===== config.mk =====
export PLATFORM = asap7
export DESIGN_NAME = tzc_sampler
export DESIGN_NICKNAME = d
export VERILOG_FILES = /design/src/rtl/tzc_sampler.sv
export SDC_FILE = /design/constraint.sdc
export NUM_CORES = 1
export LEC_CHECK = 0
export BUFFER_PORTS_ARGS = -buffer_cell BUFx3_ASAP7_75t_R
export CORE_MARGIN = 2
export CORE_UTILIZATION = 55
export CORNER = BC
export DETAILED_ROUTE_END_ITERATION = 16
export GPL_TIMING_DRIVEN = 0
export HOLD_SLACK_MARGIN = 8.0
export PLACE_DENSITY = 0.85
export SLEW_MARGIN = 20
export SYNTH_ARGS = -nofsm -noshare
export SYNTH_HDL_FRONTEND = slang
export SYNTH_SLANG_ARGS = --single-unit

===== constraint.sdc =====
# times in ps, capacitances in fF
create_clock -name clock -period 410 [get_ports clock]
set_input_delay 82 -clock clock [delete_from_list [all_inputs] [get_ports clock]]
set_output_delay 82 -clock clock [all_outputs]
set_load 10 [all_outputs]

===== src/rtl/tzc_sampler.sv =====
// tzc_sampler: drives an external converter through a soc/eoc handshake,
// reduces each sample to its trailing-zero (or trailing-zero-pair) count and
// publishes the result once per PERIOD-clock window.
//
// state | meaning
// ------+-----------------------------------------------------------
// IDLE  | waiting for window start (cnt==0) with no unpublished result
// REQ   | soc=1, waiting for the converter to drop eoc (busy)
// ACK   | soc=0, waiting for the converter to raise eoc (sample ready)
// LATCH | one cycle: capture f(x, mode) into res and set done
`default_nettype none

module tzc_sampler #(
  parameter  int W      = 8,
  parameter  int PERIOD = 20,
  localparam int CW     = $clog2(W + 1)
) (
  input  logic          clock,
  input  logic          reset_,
  input  logic [W-1:0]  x,
  input  logic          eoc,
  input  logic          mode,
  output logic          soc,
  output logic [CW-1:0] out,
  output logic          valid,
  output logic          miss
);

  localparam int CNTW = (PERIOD > 1) ? $clog2(PERIOD) : 1;

  localparam logic [1:0] ST_IDLE  = 2'd0;
  localparam logic [1:0] ST_REQ   = 2'd1;
  localparam logic [1:0] ST_ACK   = 2'd2;
  localparam logic [1:0] ST_LATCH = 2'd3;

  logic [CNTW-1:0] cnt_q, cnt_d;
  logic [1:0]      state_q, state_d;
  logic [CW-1:0]   res_q, res_d;
  logic            done_q, done_d;
  logic            soc_q, soc_d;
  logic [CW-1:0]   out_q, out_d;
  logic            valid_q, valid_d;
  logic            miss_q, miss_d;

  logic            win_start;
  logic            win_end;
  logic [CW-1:0]   tz;
  logic [CW-1:0]   f_val;

  assign win_start = (cnt_q == '0);
  assign win_end   = (cnt_q == CNTW'(PERIOD - 1));

  // Trailing-zero count: index of the lowest set bit, W when x is all zeros.
  always_comb begin
    tz = CW'(W);
    for (int i = W - 1; i >= 0; i--) begin
      if (x[i]) tz = CW'(i);
    end
    f_val = mode ? (tz >> 1) : tz;
  end

  // Free-running window counter, independent of the handshake.
  always_comb begin
    cnt_d = win_end ? '0 : cnt_q + CNTW'(1);
  end

  // Handshake FSM; soc is registered from the next state so it is high exactly while in REQ.
  always_comb begin
    state_d = state_q;
    case (state_q)
      ST_IDLE:  if (win_start && !done_q) state_d = ST_REQ;
      ST_REQ:   if (!eoc) state_d = ST_ACK;
      ST_ACK:   if (eoc) state_d = ST_LATCH;
      ST_LATCH: state_d = ST_IDLE;
      default:  state_d = ST_IDLE;
    endcase
    soc_d = (state_d == ST_REQ);
  end

  // Result capture and window-end publication; a result latched on the
  // window-end cycle itself is only visible to the following window end.
  always_comb begin
    res_d   = res_q;
    done_d  = done_q;
    out_d   = out_q;
    valid_d = 1'b0;
    miss_d  = 1'b0;
    if (win_end) begin
      if (done_q) begin
        out_d   = res_q;
        valid_d = 1'b1;
        done_d  = 1'b0;
      end else begin
        miss_d  = 1'b1;
      end
    end
    if (state_q == ST_LATCH) begin
      res_d  = f_val;
      done_d = 1'b1;
    end
  end

  // State registers with synchronous reset.
  always_ff @(posedge clock) begin
    if (reset_) begin
      cnt_q   <= '0;
      state_q <= ST_IDLE;
      res_q   <= '0;
      done_q  <= 1'b0;
      soc_q   <= 1'b0;
      out_q   <= '0;
      valid_q <= 1'b0;
      miss_q  <= 1'b0;
    end else begin
      cnt_q   <= cnt_d;
      state_q <= state_d;
      res_q   <= res_d;
      done_q  <= done_d;
      soc_q   <= soc_d;
      out_q   <= out_d;
      valid_q <= valid_d;
      miss_q  <= miss_d;
    end
  end

  assign soc   = soc_q;
  assign out   = out_q;
  assign valid = valid_q;
  assign miss  = miss_q;

endmodule

`default_nettype wire

==> run_results.csv, run 1 <==
group,metric,value,unit
outcome,status,"complete, no violations",
power,leakage,10.9,nW
placement,io_buffers,18,
placement,hpwl,188,um
cells_and_area,layout.cells.most_common_list,"DFFHQNx1, BUFx3, INVx1",
floorplan,die_w,9.01,um
setup_path,timing.rr.end,"soc",
cells_and_area,finalNetCount,140,
power,peakVddDrop,3.68,mV
setup_path,worstReg2RegStart,"cnt_q[0]",
sta,post-route-min-period,185,ps
placement,place_ws,199,ps
setup_path,critPathBufInv,2,
min_path,hold_start,"done_q",
min_path,whs_path_depth,1,
cells_and_area,drive_gt1_frac,0.409,
cells_and_area,regArea,5.54,sq um
setup_path,worstSetupPathType,"flop to primary output",
cells_and_area,finish.utilization,0.738,
detailed_routing,drc,0,
yosys,synthSimpleGateAreaFrac,0.327,
clocking,cts_hold_buf,0,
cells_and_area,diodes,0,
detailed_routing,drt_pass1_iterations,4,
yosys,yosysWarnings,1,
cells_and_area,layout-area-overhead-vs-synth,20.7,%
global_routing,grt_use_m2,0.0701,
setup_path,critPathLaunchType,"flop",
yosys,synth_comb_area_leader,"simple AND/OR/NAND/NOR gates",
global_routing,grt_pass1_wl,375,um
clocking,path_clk_slew,23,ps
detailed_routing,vias,905,
global_routing,grt_use_total,0.0361,
yosys,synth_xor_area_frac,0.0476,
cells_and_area,fillCellCount,127,
sta,fin_crit_sh,0.450,
sta,worst_slack,225,ps
setup_path,arrival,103,ps
global_routing,grt_pass1_vias,905,
clocking,cts_max_level,1,
yosys,netlist_area,13.8,sq um
sta,skew,2.23,ps
detailed_routing,drt_wl_total,218,um
yosys,async_flop_share,0,
job,cap_violations,0,
global_routing,grt_util_m4,0.0251,
sta,worstMarginPinSlew,44.8,ps
setup_path,critPathMaxFanout,2,
clocking,cts-resized-gates,0,
sta,tns,0,ps
clocking,cts.root.buffer_cell,"BUFx2",
sta,timing_hold_violations_final,0,
floorplan,start_util,0.611,
detailed_routing,drtAntennaViolNets,0,
yosys,ys_seq_area_frac,0.402,
global_routing,grt_max_degree,11,
setup_path,r2r_cells,5,
detailed_routing,drt-initial-drc-count,18,
yosys,synth_compound_area_frac,0.145,
detailed_routing,dr_wl_m3,92,um
sta,rsz0062_at_grt,"no",
setup_path,critPathCaptureType,"primary output",
yosys,synth_top_area_frac,0.402,
cells_and_area,layout_commonest_cell,"DFFHQNx1",
yosys,ys_top_cells_by_area,"DFFHQNx1, INVx1, NOR2x2",
yosys,synth_nets,117,
clocking,cts_setup_buffers,0,
detailed_routing,wire_per_inst,1.35,um
clocking,clockBufferDepth,2,
floorplan,die_y,9.01,um
setup_path,rrSetupSlack,247,ps
floorplan,rows,17,
floorplan,pin_count,19,
clocking,tritoncts,"built",
detailed_routing,wl_m4,33,um
yosys,yosysTopAreaCell,"DFFHQNx1",
placement,place_congestion,0.485,
yosys,ys_types,28,
clocking,clock-sinks,19,
global_routing,gr-usage-m3,0.0639,
sta,whs,40.2,ps
setup_path,slowest_delay,37,ps
yosys,synth_flop_cell,"DFFHQNx1",
cells_and_area,multi_input_area,7.16,sq um
sta,max_slew_margin,0.860,
setup_path,critical_path_required,328,ps
min_path,hold_path_end,"miss",
setup_path,cp_cell_sequence,"INVx1, BUFx3",
yosys,yosys.area_share.adder,0,
sta,fmax,5.42,GHz
detailed_routing,wl_m2,80,um
yosys,syn_inst,105,
yosys,syn_area_per_cell,0.131,sq um
power,power.density,8480,mW/mm^2
detailed_routing,via_per_inst,5.62,
clocking,clock_latency,33,ps
min_path,hold_path_class,"flop to flop",
global_routing,gr-total-overflow,0,
sta,final_max_slew_viol_count,0,
setup_path,crit_family,"flip-flops",
setup_path,worst_path_max_delay_cell,"DFFHQNx1",
yosys,synth_seq_cells,19,
clocking,cts_buffers,3,
sta,final-setup-viol-count,0,
floorplan,core_area,22.6,sq um
global_routing,grt.busiest_layer,"M2",
floorplan,dieArea,81.1,sq um
routing by layer:
layer / share of wire / vias up
M1: - / 396
M2: 0.37 / 462
M3: 0.42 / 38
M4: 0.15 / 9
M5: 0.050 / 0
M6: 0 / 0
M7: 0 / -
worst max-delay path by stage:
stage | from | to | slack, ps | cells after the start
final | out[2] | out[2] | 225 | 2
after global routing | out[3] | out[3] | 221 | 2
after CTS | out[2] | out[2] | 225 | 2
after detailed placement | x[4] | res_q[2] | 199 | 6
after global placement | x[4] | res_q[2] | 199 | 6
after floorplan | x[4] | res_q[2] | 215 | 5
flip-flops by register name (all words and copies together), names as in the netlist:
name     count
cnt_q        5
soc          1
state_q      2
done_q       1
valid        1
out          4
res_q        4
miss         1
cell families (layout without fill, tap and decap cells):
kind of cell,count (synthesis),after routing
buffers and inverters,20,42
AND/OR/NAND/NOR,44,44
AO/OA/AOI/OAI,18,18
flip-flops,19,19
XOR/XNOR,4,4
report_power, final:
group          switching, mW  leakage (nW)  internal, mW
sequential           0.00257          3.11        0.0736
clock                 0.0208         0.174        0.0131
combinational         0.0147          7.66        0.0163
worst reg2reg max path: cells and delay by family (launching register included):
| family | cells | stage delay (ps) |
|---|---|---|
| flops | 1 | 57 |
| compound gates | 1 | 14 |
| simple gates | 4 | 86 |
Yosys cell counts, types with 2 or more instances:
cell type / number
AND2x2: 5
AND2x4: 3
AND3x1: 3
AND4x1: 5
AO21x1: 5
DFFHQNx1: 19
INVx1: 17
NAND2x1: 5
NOR2x1: 6
NOR2x2: 4
OA211x2: 4
OA21x2: 4
OAI21x1: 2
OR2x2: 3
OR3x1: 3
OR4x1: 2
OR5x1: 3
XOR2x2: 2
area by class of cell:
class / count / area share
Timing Repair Buffer: 18 / 0.0947
Inverter: 17 / 0.0447
Buffer: 3 / 0.0202
Clock buffer: 4 / 0.0175
Sequential cell: 19 / 0.333
Tap cell: 34 / 0.0596
Multi-Input combinational cell: 66 / 0.430
through the flow:
| step | power [mW] | cell area, sq um | std cells |
|---|---|---|---|
| after floorplan | 0.102 | 13.8 | 105 |
| after global placement | 0.110 | 16.3 | 157 |
| after detailed placement | 0.110 | 16.3 | 157 |
| after CTS | 0.141 | 16.6 | 161 |
| after global routing | 0.145 | 16.6 | 161 |
| final | 0.141 | 16.6 | 161 |
Power figures use the tool's default switching activity.
==> inputs of run 2 (changes only) <==
- CORE_UTILIZATION: 55 -> 49
- PLACE_DENSITY: 0.85 -> 0.8
- clock period: 410 -> 160 ps (I/O delays scaled with it)
==> run_results.csv, run 2 (synthesis gave the netlist of run 1 again) <==
group,metric,value,unit
sta,worstMarginPinSlew,35.1,ps
floorplan,die_w,9.30,um
sta,final-setup-viol-count,0,
sta,post-route-min-period,157,ps
power,pwr-share-seq,0.536,
detailed_routing,wl_m2,86,um
setup_path,rrSetupSlack,3,ps
placement,place_congestion,0.497,
setup_path,timing.rr.end,"soc",
placement,io_buffers,18,
clocking,path_clk_slew,23,ps
cells_and_area,final_area,16.9,sq um
detailed_routing,dr_wl_m3,98,um
floorplan,core_area,26.9,sq um
floorplan,die_y,9.30,um
global_routing,grt_max_degree,11,
power,power_switching,0.0995,mW
min_path,hold_path_class,"input pin to flop",
setup_path,worstReg2RegStart,"cnt_q[1]",
power,p_clk_frac,0.242,
job,cap_violations,0,
setup_path,setup.worst_path.start,"cnt_q[1]",
cells_and_area,finalNetCount,142,
sta,whs,18.3,ps
setup_path,cp_cell_sequence,"AND4x1, AND5x1, AO21x1, AND2x4, AND2x4",
power,peakVddDrop,9.36,mV
sta,final_max_slew_viol_count,0,
setup_path,cpMostUsedCell,"AND2x4",
clocking,clockBufferDepth,2,
global_routing,grt_pass1_vias,939,
setup_path,r2r_cells,5,
outcome,status,"complete, no violations",
detailed_routing,wire_per_inst,1.35,um
power,power.density,21600,mW/mm^2
setup_path,critical_path_required,187,ps
detailed_routing,drtAntennaViolNets,0,
detailed_routing,drt_pass1_iterations,2,
detailed_routing,drc,0,
clocking,cts_buffers,3,
setup_path,worstSetupPathType,"flop to flop",
power,leakage,11.1,nW
floorplan,rows,19,
detailed_routing,via_per_inst,5.59,
setup_path,worst_path_max_delay_cell,"DFFHQNx2",
sta,timing_hold_violations_final,0,
floorplan,dieArea,86.5,sq um
cells_and_area,fillCellCount,149,
clocking,clock_latency,34,ps
power,power_frac_comb,0.223,
setup_path,critPathBufInv,0,
setup_path,crit_family,"simple AND/OR/NAND/NOR gates",
detailed_routing,drt-initial-drc-count,47,
global_routing,grt_pass1_wl,395,um
sta,fmax,6.36,GHz
power,swShare,0.272,
setup_path,slowest_delay,54,ps
placement,hpwl,181,um
clocking,tritoncts,"built",
cells_and_area,largest_reg_flops,5,
sta,max_slew_margin,0.890,
setup_path,critPathCaptureType,"flop",
detailed_routing,wl_m4,25,um
global_routing,gr-total-overflow,0,
detailed_routing,routed.top_layer,"M5",
min_path,whs_path_depth,3,
min_path,hold_start,"x[0]",
sta,rsz0062_at_grt,"no",
cells_and_area,layout.cells.most_common_list,"BUFx3, INVx1, DFFHQNx1",
global_routing,grt_use_total,0.0346,
clocking,cts.root.buffer_cell,"BUFx2",
detailed_routing,vias,933,
floorplan,start_util,0.513,
min_path,hold_path_end,"res_q[0]",
power,p_int,0.266,mW
cells_and_area,drive_gt1_frac,0.434,
clocking,cts_max_level,1,
detailed_routing,drt_wl_total,225,um
placement,placed_cell_area,16.5,sq um
cells_and_area,diodes,0,
clocking,clock-sinks,19,
cells_and_area,layout_commonest_cell,"BUFx3",
sta,fin_crit_sh,0.982,
setup_path,critPathMaxFanout,5,
floorplan,pin_count,19,
setup_path,arrival,184,ps
sta,skew,2.36,ps
power,power.total,0.365,mW
cells_and_area,layout-area-overhead-vs-synth,23.0,%
cells_and_area,top_register,"cnt_q",
setup_path,critPathLaunchType,"flop",
-- run 2: changes by cell type in the layout (fill, tap and decap cells not counted) --
| cell | before | now |
|---|---|---|
| BUFx3 | 18 | 19 |
| DFFHQNx2 | 0 | 2 |
| DFFHQNx1 | 19 | 17 |
| BUFx2 | 5 | 6 |
-- run 2: worst max-delay path by stage --
stage | endpoint | slack [ps] | cells after the start
finish | soc | 3 | 5
global route | soc | 0.01 | 5
CTS | soc | 3 | 5
detailed placement | soc | -5 | 5
global placement | soc | -4 | 5
floorplan | soc | 0.2 | 5
-- run 2: routing by layer --
metal / up-vias / track usage
M6: 0 / 0
M7: - / 0
M3: 41 / 0.0606
M2: 482 / 0.0668
M4: 10 / 0.0194
M1: 400 / -
M5: 0 / 0.0248
-- run 2: what timing repair did --
item	in CTS	in global routing
endpoints found under the hold margin	3	0
hold buffers	1	0
endpoints found under the setup margin	1	1
pin swaps	0	1
resized for setup	2	0
setup buffers	0	1
-- run 2: power by group through the flow --
stage	Sequential [mW]	Combinational (mW)	Clock (mW)
CTS	0.196	0.0808	0.0895
floorplan	0.202	0.0605	0
global placement	0.202	0.0790	0
detailed placement	0.202	0.0800	0
global route	0.196	0.0851	0.0942
finish	0.196	0.0814	0.0882
-- run 2: through the flow --
stage | worst slack, ps | util | TNS [ps] | std cells
floorplan | 0.199 | - | 0 | 105
global placement | -3.88 | 0.613 | -5.00 | 161
detailed placement | -4.83 | 0.613 | -6.52 | 161
finish | 2.82 | 0.630 | 0 | 167
CTS | 2.58 | 0.627 | 0 | 166
global route | 0.00981 | 0.630 | 0 | 167
-- run 2: worst min-delay path, cell delays in order --
cell     delay, ps
BUFx3           10
OR5x1           15
AOI21x1          7
-- run 2: cell type report --
class	instances	area [sq um]	share of cell area
multi-input combinational	66	7.16	0.423
sequential	19	5.57	0.329
timing repair buffer	20	1.74	0.102
tap	38	1.11	0.0654
inverter	17	0.744	0.0439
buffer	3	0.335	0.0198
clock buffer	4	0.292	0.0172
